<file path="src/rtl/rs_int_multi_pkg.sv">
// Shared constants and the per-entry record for the integer reservation station.
// Declarations only; no latency.
// No flow control of its own.
package rs_int_multi_pkg;

    localparam int RS_DATA_W = 32;
    localparam int RS_TAG_W  = 6;
    localparam int RS_OP_W   = 5;
    localparam int RS_IMM_W  = 16;

    // Producer tag meaning "operand already available".
    localparam logic [RS_TAG_W-1:0] TAG_NONE = '0;

    // Opcode bit that selects the immediate as the second operand.
    localparam int IMM_BIT = RS_OP_W - 1;

    typedef struct packed {
        logic                 valid;
        logic [RS_DATA_W-1:0] vj;
        logic [RS_TAG_W-1:0]  qj;
        logic [RS_DATA_W-1:0] vk;
        logic [RS_TAG_W-1:0]  qk;
        logic [RS_OP_W-1:0]   op;
        logic [RS_IMM_W-1:0]  imm;
        logic [RS_TAG_W-1:0]  tag;
    } rs_entry_t;

endpackage

</file>
<file path="src/rtl/rs_int_multi_if.sv">
// Dispatch, CDB snoop and issue bundle of the integer reservation station.
// Wires only; no latency.
// Dispatch and issue use valid/ready; CDB has no backpressure.
interface rs_int_multi_if #(
    parameter int DEPTH   = 4,
    parameter int NUM_CDB = 3,
    parameter int TAG_W   = 6,
    parameter int DATA_W  = 32,
    parameter int OP_W    = 5,
    parameter int IMM_W   = 16
);
    localparam int CNT_W = $clog2(DEPTH + 1);

    logic                      flush;
    logic                      in_valid;
    logic                      in_ready;
    logic [DATA_W-1:0]         in_vj;
    logic [DATA_W-1:0]         in_vk;
    logic [TAG_W-1:0]          in_qj;
    logic [TAG_W-1:0]          in_qk;
    logic [OP_W-1:0]           in_op;
    logic [IMM_W-1:0]          in_imm;
    logic [TAG_W-1:0]          in_tag;
    logic [NUM_CDB-1:0]        cdb_valid;
    logic [NUM_CDB*TAG_W-1:0]  cdb_tag;
    logic [NUM_CDB*DATA_W-1:0] cdb_data;
    logic                      issue_valid;
    logic                      issue_ready;
    logic [OP_W-1:0]           issue_op;
    logic [DATA_W-1:0]         issue_a;
    logic [DATA_W-1:0]         issue_b;
    logic [TAG_W-1:0]          issue_tag;
    logic [CNT_W-1:0]          free_count;

    modport master (
        output flush, in_valid, in_vj, in_vk, in_qj, in_qk, in_op, in_imm, in_tag,
        output cdb_valid, cdb_tag, cdb_data, issue_ready,
        input  in_ready, issue_valid, issue_op, issue_a, issue_b, issue_tag, free_count
    );

    modport slave (
        input  flush, in_valid, in_vj, in_vk, in_qj, in_qk, in_op, in_imm, in_tag,
        input  cdb_valid, cdb_tag, cdb_data, issue_ready,
        output in_ready, issue_valid, issue_op, issue_a, issue_b, issue_tag, free_count
    );
endinterface

</file>
<file path="src/rtl/rs_int_multi_entry.sv">
// One reservation-station slot: operand storage plus CDB compare and capture.
// Capture and wakeup are registered; ready reflects registered tags only.
// No backpressure; alloc/clear are issued by the owning station.
module rs_int_multi_entry
    import rs_int_multi_pkg::*;
#(
    parameter int NUM_CDB = 3,
    parameter int TAG_W   = 6,
    parameter int DATA_W  = 32,
    parameter int OP_W    = 5,
    parameter int IMM_W   = 16
) (
    input  logic                      clk,
    input  logic                      reset,
    input  logic                      flush,
    input  logic                      alloc,
    input  logic                      clear,
    input  logic [DATA_W-1:0]         in_vj,
    input  logic [DATA_W-1:0]         in_vk,
    input  logic [TAG_W-1:0]          in_qj,
    input  logic [TAG_W-1:0]          in_qk,
    input  logic [OP_W-1:0]           in_op,
    input  logic [IMM_W-1:0]          in_imm,
    input  logic [TAG_W-1:0]          in_tag,
    input  logic [NUM_CDB-1:0]        cdb_valid,
    input  logic [NUM_CDB*TAG_W-1:0]  cdb_tag,
    input  logic [NUM_CDB*DATA_W-1:0] cdb_data,
    output rs_entry_t                 ent,
    output logic                      ready
);

    logic [TAG_W-1:0]  in_qk_eff;
    logic [TAG_W-1:0]  qj_look;
    logic [TAG_W-1:0]  qk_look;
    logic              hit_j;
    logic              hit_k;
    logic [DATA_W-1:0] dat_j;
    logic [DATA_W-1:0] dat_k;

    // Snoop the tags being written (dispatch) or held (wakeup); the lowest bus index wins.
    always_comb begin
        in_qk_eff = in_op[IMM_BIT] ? TAG_NONE : in_qk;
        qj_look   = alloc ? in_qj : ent.qj;
        qk_look   = alloc ? in_qk_eff : ent.qk;
        hit_j     = 1'b0;
        hit_k     = 1'b0;
        dat_j     = '0;
        dat_k     = '0;
        for (int i = NUM_CDB - 1; i >= 0; i--) begin
            if (cdb_valid[i] && qj_look != TAG_NONE && cdb_tag[i*TAG_W +: TAG_W] == qj_look) begin
                hit_j = 1'b1;
                dat_j = cdb_data[i*DATA_W +: DATA_W];
            end
            if (cdb_valid[i] && qk_look != TAG_NONE && cdb_tag[i*TAG_W +: TAG_W] == qk_look) begin
                hit_k = 1'b1;
                dat_k = cdb_data[i*DATA_W +: DATA_W];
            end
        end
    end

    // Slot state: flush beats everything, then allocate, then issue, then wakeup.
    always_ff @(posedge clk) begin
        if (!reset || flush) begin
            ent <= '0;
        end else if (alloc) begin
            ent.valid <= 1'b1;
            ent.op    <= in_op;
            ent.imm   <= in_imm;
            ent.tag   <= in_tag;
            ent.qj    <= hit_j ? TAG_NONE : in_qj;
            ent.vj    <= hit_j ? dat_j : in_vj;
            ent.qk    <= hit_k ? TAG_NONE : in_qk_eff;
            ent.vk    <= hit_k ? dat_k : in_vk;
        end else if (clear) begin
            ent.valid <= 1'b0;
        end else if (ent.valid) begin
            if (hit_j) begin
                ent.qj <= TAG_NONE;
                ent.vj <= dat_j;
            end
            if (hit_k) begin
                ent.qk <= TAG_NONE;
                ent.vk <= dat_k;
            end
        end
    end

    assign ready = ent.valid && (ent.qj == TAG_NONE) && (ent.qk == TAG_NONE);

endmodule

</file>
<file path="src/rtl/rs_int_multi.sv">
// Multi-entry integer reservation station issuing the oldest operand-complete op.
// Dispatch-to-issue latency 1 cycle; issue outputs are combinational from state.
// in_ready drops when full; an unaccepted issue holds until an older entry becomes ready.
module rs_int_multi
    import rs_int_multi_pkg::*;
#(
    parameter int DEPTH   = 4,
    parameter int NUM_CDB = 3,
    parameter int TAG_W   = RS_TAG_W,
    parameter int DATA_W  = RS_DATA_W,
    parameter int OP_W    = RS_OP_W,
    parameter int IMM_W   = RS_IMM_W
) (
    input  logic          clk,
    input  logic          reset,
    rs_int_multi_if.slave bus
);

    localparam int CNT_W = $clog2(DEPTH + 1);

    rs_entry_t        ent [DEPTH];
    logic [DEPTH-1:0] ent_vld;
    logic [DEPTH-1:0] ent_rdy;
    logic [DEPTH-1:0] alloc_oh;
    logic [DEPTH-1:0] sel_oh;
    // older[i][j] set: entry j was allocated before entry i.
    logic [DEPTH-1:0] older [DEPTH];
    logic [CNT_W-1:0] free_cnt;
    logic             disp;
    logic             issue_fire;

    assign disp           = bus.in_valid && bus.in_ready && !bus.flush;
    assign issue_fire     = bus.issue_valid && bus.issue_ready && !bus.flush;
    assign bus.in_ready   = (free_cnt != '0);
    assign bus.free_count = free_cnt;

    for (genvar g = 0; g < DEPTH; g++) begin : g_ent
        rs_int_multi_entry #(
            .NUM_CDB (NUM_CDB),
            .TAG_W   (TAG_W),
            .DATA_W  (DATA_W),
            .OP_W    (OP_W),
            .IMM_W   (IMM_W)
        ) u_ent (
            .clk       (clk),
            .reset     (reset),
            .flush     (bus.flush),
            .alloc     (alloc_oh[g]),
            .clear     (sel_oh[g] && issue_fire),
            .in_vj     (bus.in_vj),
            .in_vk     (bus.in_vk),
            .in_qj     (bus.in_qj),
            .in_qk     (bus.in_qk),
            .in_op     (bus.in_op),
            .in_imm    (bus.in_imm),
            .in_tag    (bus.in_tag),
            .cdb_valid (bus.cdb_valid),
            .cdb_tag   (bus.cdb_tag),
            .cdb_data  (bus.cdb_data),
            .ent       (ent[g]),
            .ready     (ent_rdy[g])
        );
        assign ent_vld[g] = ent[g].valid;
    end

    // Lowest-index free slot receives the dispatch.
    always_comb begin
        alloc_oh = '0;
        for (int i = DEPTH - 1; i >= 0; i--) begin
            if (!ent_vld[i]) begin
                alloc_oh    = '0;
                alloc_oh[i] = disp;
            end
        end
    end

    // New entry becomes younger than everything live; stale bits of a reused slot are cleared.
    always_ff @(posedge clk) begin
        if (!reset || bus.flush) begin
            for (int i = 0; i < DEPTH; i++) older[i] <= '0;
        end else if (disp) begin
            for (int i = 0; i < DEPTH; i++)
                older[i] <= alloc_oh[i] ? ent_vld : (older[i] & ~alloc_oh);
        end
    end

    // Oldest ready entry: ready with no ready entry older than it.
    always_comb begin
        sel_oh = '0;
        for (int i = 0; i < DEPTH; i++)
            sel_oh[i] = ent_rdy[i] && !(|(older[i] & ent_rdy));
    end

    // Present the selected entry; all zeros when nothing is ready.
    always_comb begin
        bus.issue_valid = |sel_oh;
        bus.issue_op    = '0;
        bus.issue_a     = '0;
        bus.issue_b     = '0;
        bus.issue_tag   = '0;
        for (int i = 0; i < DEPTH; i++) begin
            if (sel_oh[i]) begin
                bus.issue_op  = ent[i].op;
                bus.issue_a   = ent[i].vj;
                bus.issue_b   = ent[i].op[IMM_BIT] ?
                                {{(DATA_W-IMM_W){ent[i].imm[IMM_W-1]}}, ent[i].imm} : ent[i].vk;
                bus.issue_tag = ent[i].tag;
            end
        end
    end

    // Free slots: minus an accepted dispatch, plus an accepted issue.
    always_ff @(posedge clk) begin
        if (!reset || bus.flush)
            free_cnt <= CNT_W'(DEPTH);
        else
            free_cnt <= free_cnt - CNT_W'(disp) + CNT_W'(issue_fire);
    end

endmodule

</file>
<file path="src/flat_wrapper.sv">
// flat-port wrapper written by rule: the top's interface ports become plain ports
module rs_int_multi_flat import rs_int_multi_pkg::*;
#(
    parameter int DEPTH   = 4,
    parameter int NUM_CDB = 3,
    parameter int TAG_W   = RS_TAG_W,
    parameter int DATA_W  = RS_DATA_W,
    parameter int OP_W    = RS_OP_W,
    parameter int IMM_W   = RS_IMM_W
)
  (clk, reset, bus_flush, bus_in_valid, bus_in_vj, bus_in_vk, bus_in_qj, bus_in_qk, bus_in_op, bus_in_imm, bus_in_tag, bus_cdb_valid, bus_cdb_tag, bus_cdb_data, bus_issue_ready, bus_in_ready, bus_issue_valid, bus_issue_op, bus_issue_a, bus_issue_b, bus_issue_tag, bus_free_count);
  rs_int_multi_if #(.DEPTH(DEPTH), .NUM_CDB(NUM_CDB), .TAG_W(TAG_W), .DATA_W(DATA_W), .OP_W(OP_W), .IMM_W(IMM_W)) bus_i ();
  input  logic clk;
  input  logic reset;
  input wire logic [$bits(bus_i.flush)-1:0] bus_flush;
  input wire logic [$bits(bus_i.in_valid)-1:0] bus_in_valid;
  input wire logic [$bits(bus_i.in_vj)-1:0] bus_in_vj;
  input wire logic [$bits(bus_i.in_vk)-1:0] bus_in_vk;
  input wire logic [$bits(bus_i.in_qj)-1:0] bus_in_qj;
  input wire logic [$bits(bus_i.in_qk)-1:0] bus_in_qk;
  input wire logic [$bits(bus_i.in_op)-1:0] bus_in_op;
  input wire logic [$bits(bus_i.in_imm)-1:0] bus_in_imm;
  input wire logic [$bits(bus_i.in_tag)-1:0] bus_in_tag;
  input wire logic [$bits(bus_i.cdb_valid)-1:0] bus_cdb_valid;
  input wire logic [$bits(bus_i.cdb_tag)-1:0] bus_cdb_tag;
  input wire logic [$bits(bus_i.cdb_data)-1:0] bus_cdb_data;
  input wire logic [$bits(bus_i.issue_ready)-1:0] bus_issue_ready;
  output wire logic [$bits(bus_i.in_ready)-1:0] bus_in_ready;
  output wire logic [$bits(bus_i.issue_valid)-1:0] bus_issue_valid;
  output wire logic [$bits(bus_i.issue_op)-1:0] bus_issue_op;
  output wire logic [$bits(bus_i.issue_a)-1:0] bus_issue_a;
  output wire logic [$bits(bus_i.issue_b)-1:0] bus_issue_b;
  output wire logic [$bits(bus_i.issue_tag)-1:0] bus_issue_tag;
  output wire logic [$bits(bus_i.free_count)-1:0] bus_free_count;
  assign bus_i.flush = bus_flush;
  assign bus_i.in_valid = bus_in_valid;
  assign bus_i.in_vj = bus_in_vj;
  assign bus_i.in_vk = bus_in_vk;
  assign bus_i.in_qj = bus_in_qj;
  assign bus_i.in_qk = bus_in_qk;
  assign bus_i.in_op = bus_in_op;
  assign bus_i.in_imm = bus_in_imm;
  assign bus_i.in_tag = bus_in_tag;
  assign bus_i.cdb_valid = bus_cdb_valid;
  assign bus_i.cdb_tag = bus_cdb_tag;
  assign bus_i.cdb_data = bus_cdb_data;
  assign bus_i.issue_ready = bus_issue_ready;
  assign bus_in_ready = bus_i.in_ready;
  assign bus_issue_valid = bus_i.issue_valid;
  assign bus_issue_op = bus_i.issue_op;
  assign bus_issue_a = bus_i.issue_a;
  assign bus_issue_b = bus_i.issue_b;
  assign bus_issue_tag = bus_i.issue_tag;
  assign bus_free_count = bus_i.free_count;
  rs_int_multi #(.DEPTH(DEPTH), .NUM_CDB(NUM_CDB), .TAG_W(TAG_W), .DATA_W(DATA_W), .OP_W(OP_W), .IMM_W(IMM_W)) u_core (.clk(clk), .reset(reset), .bus(bus_i));
endmodule
</file>
<file path="config.mk">
export PLATFORM = asap7
export DESIGN_NAME = rs_int_multi_flat
export DESIGN_NICKNAME = d
export VERILOG_FILES = /design/src/rtl/rs_int_multi_pkg.sv /design/src/rtl/rs_int_multi_if.sv /design/src/rtl/rs_int_multi_entry.sv /design/src/rtl/rs_int_multi.sv /design/src/flat_wrapper.sv
export SDC_FILE = /design/constraint.sdc
export NUM_CORES = 2
export LEC_CHECK = 0
export ABC_AREA = 0
export BUFFER_PORTS_ARGS = -buffer_cell BUFx2_ASAP7_75t_R
export CAP_MARGIN = 10
export CORE_ASPECT_RATIO = 0.9
export CORE_MARGIN = 1
export CORE_UTILIZATION = 55
export CORNER = TC
export DETAILED_ROUTE_END_ITERATION = 6
export GPL_TIMING_DRIVEN = 0
export HOLD_SLACK_MARGIN = 2.0
export PLACE_DENSITY = 0.9
export SYNTH_ARGS = -nofsm -noshare
export SYNTH_HDL_FRONTEND = slang
export SYNTH_SLANG_ARGS = --single-unit
</file>
<file path="constraint.sdc">
# times in ps, capacitances in fF
create_clock -name clk -period 450 [get_ports clk]
set_input_delay 0 -clock clk [delete_from_list [all_inputs] [get_ports clk]]
set_output_delay 0 -clock clk [all_outputs]
set_load 1 [all_outputs]
</file>
## Word level (Yosys, flattened, before mapping)

Memory sizes are Yosys's and may differ from the RTL's.
Index checks and enable logic that the tools add are counted.

- Memory bits (writable): 16
- Memories kept: 1
- Input bits: 225
- Flip-flop bits (word level): 419

- $add $sub $neg: 2
- Equal/unequal tests: 28
- Reduce and logical (&&, ||, !) cells: 121
- Multiplexer cells: 134
- Bitwise gates (word level): 13

Memory list:

| memory | words | bits a word | read ports | clocked after memory_dff | wr ports | line | text |
|---|---|---|---|---|---|---|---|
| u_core.older | 4 | 4 | 4 | 0 | 4 | rs_int_multi.sv:27 | `logic [DEPTH-1:0] older [DEPTH];` |

Operator list:

| cell | number |
|---|---|
| $mux 32 | 44 |
| $mux 76 | 8 |
| $mux 77 | 4 |
| $mux 38 | 8 |
| $eq 6x6->1 | 24 |
| $mux 6 | 21 |
| $logic_and 1x1->1 | 68 |
| $logic_not 6->1 | 8 |
| $mux 4 | 12 |
| $reduce_bool 6->1 | 8 |
| $mux 1 | 33 |
| $and 4x4->4 | 8 |
| $reduce_bool 2->1 | 16 |
| $reduce_and 3->1 | 8 |
| $mux 5 | 4 |
| $reduce_or 4->1 | 5 |
| $ne 2x1->1 const B | 4 |
| $logic_not 1->1 | 6 |
| $not 4->4 | 1 |
| $or 1x1->1 | 4 |
| $add 3x1->3 | 1 |
| $reduce_bool 3->1 | 1 |
| $sub 3x1->3 | 1 |
| $logic_or 1x1->1 | 1 |

## Depth between registers and ports, before layout

- Word-level depth: 18
- Gate-level depth with buffers: 16
- Depth with buffers taken out: 13

## Modules after synthesis

A second synthesis with hierarchy kept.

- Cells, all modules: 4332
- Area, all modules: 529.108 µm²

By module, submodules not included:

| module | area an instance (µm²) | times used | sequential area each (µm²) | cells an instance |
|---|---|---|---|---|
| rs_int_multi_entry | 116.159 | 4 | 30.326 | 929 |
| rs_int_multi | 64.473 | 1 | 5.540 | 616 |

## Worst setup path before layout

No wires, ideal clock.

- Path kind: flip-flop to flip-flop
- Start: reg u_core.free_cnt[1], in the netlist u_core.bus.free_count[1]
- End: reg, netlist name u_core.g_ent[1].u_ent.ent[34]
- Path buffers: 3
- Data required time: 429.9 ps
- Arrival time: 496.8 ps
- Setup time: 20.1 ps
- Path slack: -66.9 ps
- Cell stages (with the launch flop): 15
- Cell sequence: DFFHQNx1 AND3x4 INVx5 AND5x2 BUFx3 NOR2x1 AO21x1 XNOR2x2 AND5x1 AOI221x1 OR2x2 BUFx2 NAND2x1 BUFx2 OA211x2

- Cells in the longest elaborated chain, start to end: 16

RTL lines:

| element | line | text |
|---|---|---|
| start: declaration | rs_int_multi.sv:28 | `logic [CNT_W-1:0] free_cnt;` |
| start signal: assignment | rs_int_multi.sv:115 | `free_cnt <= CNT_W'(DEPTH);` |
| start signal: assignment | rs_int_multi.sv:117 | `free_cnt <= free_cnt - CNT_W'(disp) + CNT_W'(issue_fire);` |
| $reduce_bool 3->1 (*) | rs_int_multi.sv:34 | `assign bus.in_ready = (free_cnt != '0);` |
| net bus_in_ready | flat_wrapper.sv:28 | `output wire logic [$bits(bus_i.in_ready)-1:0] bus_in_ready;` |
| $logic_and 1x1->1 (*) (2 in a row) | rs_int_multi.sv:32 | `assign disp = bus.in_valid && bus.in_ready && !bus.flush;` |
| $mux 4 (*) (2 in a row) | rs_int_multi.sv:70 | `if (!ent_vld[i]) begin` |
| $mux 6 | rs_int_multi_entry.sv:44 | `qk_look = alloc ? in_qk_eff : ent.qk;` |
| $reduce_bool 6->1 | rs_int_multi_entry.sv:54 | `if (cdb_valid[i] && qk_look != TAG_NONE && cdb_tag[i*TAG_W +: TAG_W] == qk_look) begin` |
| $logic_and 1x1->1 (2 in a row) | rs_int_multi_entry.sv:54 |  |
| $mux 32 (3 in a row) | rs_int_multi_entry.sv:54 |  |
| $mux 38 | rs_int_multi_entry.sv:81 | `if (hit_k) begin` |
| $mux 76 | rs_int_multi_entry.sv:76 | `end else if (ent.valid) begin` |
| $mux 76 | rs_int_multi_entry.sv:74 | `end else if (clear) begin` |
| $mux 77 | rs_int_multi_entry.sv:65 | `end else if (alloc) begin` |

The timed path passes the listed nets; every way through them passes the cells marked *. The select of a mux whose other input is x is not followed.
A chain may end at the register's enable or synchronous reset.

## Final worst setup path

- Start: reg, netlist name u_core.g_ent[0].u_ent.ent[103]
- End: reg, netlist name u_core.g_ent[2].u_ent.ent[101]

- Cells in the longest elaborated chain, start to end: 12

RTL lines:

| element | line |
|---|---|
| $mux 4 or $logic_and 1x1->1 (tied branches) | rs_int_multi.sv:70, rs_int_multi_entry.sv:88 |
| $mux 6 or $logic_and 1x1->1 (tied branches) | rs_int_multi_entry.sv:43, rs_int_multi_entry.sv:88 |
| $reduce_bool 6->1 or $and 4x4->4 (tied branches) | rs_int_multi_entry.sv:50, rs_int_multi.sv:91 |
| $logic_and 1x1->1 or $reduce_or 4->1 (tied branches) | rs_int_multi_entry.sv:50, rs_int_multi.sv:91 |
| $logic_and 1x1->1 or $logic_not 1->1 (tied branches) | rs_int_multi_entry.sv:50, rs_int_multi.sv:91 |
| $mux 32 or $logic_and 1x1->1 (tied branches) | rs_int_multi_entry.sv:50, rs_int_multi.sv:91 |
| $mux 32 or $reduce_or 4->1 (tied branches) | rs_int_multi_entry.sv:50, rs_int_multi.sv:96 |
| $mux 32 or $logic_and 1x1->1 (tied branches) | rs_int_multi_entry.sv:50, rs_int_multi.sv:33 |
| $mux 38 or $logic_and 1x1->1 (tied branches) | rs_int_multi_entry.sv:77, rs_int_multi.sv:33 |
| $mux 76 or $logic_and 1x1->1 (tied branches) | rs_int_multi_entry.sv:76, rs_int_multi.sv:49 |
| $mux 76 or $ne 2x1->1 (tied branches) | n/a |
| $mux 77 or $reduce_and 3->1 (tied branches) | n/a |

Parallel ways exist; a longest one is shown, timed or not. The select of a mux whose other input is x is not followed.

==> impl_metrics.csv <==
group,metric,value,unit
synthesis,yosysTopAreaCell,"DFFHQNx1",
synthesis,ys_top_cells_by_area,"DFFHQNx1 27%, OA211x2 10%, AO21x1 8.3%",
synthesis,synthAdderAreaFrac,0.04281,%
grt,gr-total-overflow,0,
final_layout,antenna_cells,0,
final_layout,n_fill_cell,3264,
critical_path,r2r_slack,-102,ps
hold_path,hp-class,"in2reg",
final_layout,multi_input_area,320.6,um2
final_layout,final-seq-area,126.8,um2
final_layout,finalNonFillerCells,5471,
clocking,cts_buffers,24,
power,switching_share,28.67,%
floorplan,start_util,55.31,%
critical_path,crit_fanout,6,
synthesis,netlist_area,476.8,um2
placed_design,port_buffers,286,
clocking,cts.path.max_buffers,3,
synthesis,synthArstFlopShare,0,%
critical_path,cp.arrival,640,ps
final_layout,area_delta_synth_final,30.73,%
timing,hold_viol_final,0,
power,pwr-share-seq,44.9,%
clocking,cts.reportedPaths.clkPinSlew,19,ps
synthesis,synth_compound_area_share,37.94,%
drt,drt_first_iter_violations,2636,
job,cap_violations,0,
synthesis,synth_commonest_cells,"451 x AO21x1, 435 x DFFHQNx1, 422 x OA211x2, 365 x BUFx2, 355 x NAND2x1",
drt,via_per_inst,10.34,
synthesis,synth_nets,4187,
power,combPwrFrac,21.3,%
clocking,cts_root_buffer,"BUFx8",
clocking,cts_tree,"built",
critical_path,cp_slowest_cell,"DFFHQNx1",
critical_path,worst_path_largest_cell_delay,57,ps
clocking,clk_latency,103,ps
timing,min_period_over_period,122.6,%
critical_path,cp.depth,17,
critical_path,crit_chain,"BUFx6f, OR2x2, OR5x1, BUFx3, AO22x2, OR4x1, OR3x1, BUFx6f, AND3x1, BUFx6f, NOR3x2, OA21x2, BUFx6f, BUFx12f, BUFx12f, AO21x1, OA211x2",
timing,max_freq,1.812,GHz
drt,drt_wl_total,22980,um
final_layout,drive_gt1_share,54.88,%
grt,grt_first_pass_wirelength,28640,um
grt,grtUsageTotal,24.10,%
timing,finalSetupViolCount,383,
floorplan,num_rows,103,
synthesis,postSynthCellCount,3961,
timing,tightestPinTransition,106.5,ps
power,leakage,742.6,nW
power,fin_total_pwr,0.002611,W
drt,antenna_left,0,
drt,vias,56590,
floorplan,dieHeight,29.93,um
clocking,cts_sinks,435,
hold_path,hold_depth,6,
critical_path,startpoint_type,"flip-flop",
final_layout,finalNetCount,5422,
timing,setup_ws,-101.9,ps
power,clockPowerShare,33.7,%
synthesis,synthSimpleGateAreaFrac,23.11,%
synthesis,post_synth_num_cell_types,54,
synthesis,synth_comb_area_leader,"compound AO/OA/AOI/OAI gates",
critical_path,crit_family,"simple AND/OR/NAND/NOR gates",
synthesis,ys_warn_count,1,
synthesis,syn_area_per_cell,0.1204,um2
timing,rsz0062_at_grt,"true",
synthesis,synth_ff_type,"DFFHQNx1",
placed_design,routabilityCongestion,0.7433,
synthesis,ys_seq_elements,435,
timing,worst_clock_skew,8.609,ps
drt,route.detailed.drc,0,
power,power_density,4189,nW/um2
placed_design,dp_hpwl,14050,um
floorplan,dieArea,988.8,um2
critical_path,cpMostUsedCell,"BUFx6f",
run_status,status,"complete, but fails checks",
drt,wl_per_cell,4.200,um
synthesis,synth.yosys.seq_area_share,26.60,%
floorplan,core_area,862.0,um2
critical_path,worstPathRequired,538,ps
synthesis,synth-xor-area-share,3.703,%
power,power.switching,0.0007485,W
placed_design,post-place-ws,-135.5,ps
power,irDropWorstVdd,4.233,mV
drt,drtPass1Iterations,7,
critical_path,crit_buf_inv,7,
synthesis,synth_top_area_share,26.60,%
critical_path,critical_path_class,"reg2reg",
critical_path,end_kind,"flip-flop",
floorplan,fp.dieW,33.04,um
critical_path,r2r_cells,17,
power,internal_power,0.001862,W
floorplan,ios,305,
placed_design,place_inst,4505,
grt,grt_pass1_vias,46310,
clocking,h-tree-depth,1,
timing,period_needed,551.9,ps
synthesis,post-synth-top-count-cell,"AO21x1",
timing,maxSlewViolCount,0,
grt,grt_max_degree,25,
run_status,violations,"negative setup slack",
timing,slew_headroom,66.72,%
==> stage by stage <==
step           hold WS [ps]  utilization, %  instance area (um2)  setup TNS (ps)
3_3_place_gp          35.43           59.85                515.9          -27570
4_1_cts               2.059           69.83                601.9          -23522
2_1_floorplan         5.118               -                487.5           -9484
6_report              2.813           72.31                623.3          -30595
5_1_grt               2.000           72.31                623.3          -31086
3_5_place_dp          35.43           59.85                515.9          -28732
==> cell families (layout without fill, tap and decap cells) <==
group	after synthesis	after routing
and+or+nand+nor	1195	1198
AOI/OAI and AO/OA	1598	1599
buffers and inverters	622	1870
DFF	435	435
adders and majority gates	1	1
xor gates and xnor gates	110	110
==> area by class of cell <==
class	count	area share, %
multi-input cells	2908	51.44
flip-flops and latches	435	20.35
repair buffers	1208	16.39
plain buffers	414	7.520
clock buffers	38	1.499
inverters	205	1.471
well taps	258	1.207
clock inverters	5	0.1193
==> worst reg2reg max path: stages (launching register included) <==
cell      delay (ps)
DFFHQNx1          57
BUFx6f            26
OR2x2             26
OR5x1             50
BUFx3             30
AO22x2            38
OR4x1             46
OR3x1             33
BUFx6f            22
AND3x1            21
BUFx6f            22
NOR3x2            17
OA21x2            28
BUFx6f            24
BUFx12f           23
BUFx12f           24
AO21x1            21
OA211x2           30
==> placed cells by master, fill, tap and decap left out, drive strengths merged, types with 18 or more instances in the layout <==
master	n
OAI21	58
AO22	48
OA211	422
NAND3	18
AOI21	94
AND3	280
AO221	188
OA21	139
OR2	73
AND4	62
OR3	74
OA22	61
AND2	178
AO32	105
DFFHQN	435
INV	209
NAND2	357
AND5	27
NOR3	20
AO21	453
NOR2	86
BUF	1660
XNOR2	103
==> power by group through the flow <==
stage	clock (W)	combinational [W]	sequential, W
after floorplan	0	0.000230	0.00121
after global placement	0	0.000355	0.00122
after detailed placement	0	0.000358	0.00122
after CTS	0.000850	0.000474	0.00118
after global routing	0.000882	0.000554	0.00117
final	0.000880	0.000557	0.00117
==> routing by layer <==
metal / wire (um) / global-route usage (%) / up-vias / share of wire, %
M1: - / - / 17160 / -
M2: 4861 / 46.37 / 26360 / 21
M3: 9512 / 45.24 / 9323 / 41
M4: 5258 / 13.21 / 3091 / 23
M5: 2740 / 13.65 / 541 / 12
M6: 386 / 0.4723 / 111 / 1.7
M7: 220 / 0.9917 / - / 0.96
==> sequential cells by signal (all words and copies together), names as in the netlist <==
signal                  cells
u_core.older               16
u_core.bus.free_count       3
u_core.g_ent.u_ent.ent    416
==> path summary, 6_finish.rpt <==
check | startpoint | end
max | u_core.g_ent[0].u_ent.ent[103] | u_core.g_ent[2].u_ent.ent[101]
min | reset | u_core.older[2][0]
max reg2reg | u_core.g_ent[0].u_ent.ent[103] | u_core.g_ent[2].u_ent.ent[101]
min reg2reg | u_core.older[0][0] | u_core.older[0][0]
==> repair_timing <==
item / in CTS / in global routing
setup buffers: 105 / 80
setup endpoints to repair: 384 / 383
resized for setup: 360 / 245
hold endpoints to repair: 428 / 1
gates cloned: 40 / 39
hold buffers: 663 / 1
pin swaps: 126 / 171
No activity file was read; power rests on OpenSTA's default activity.
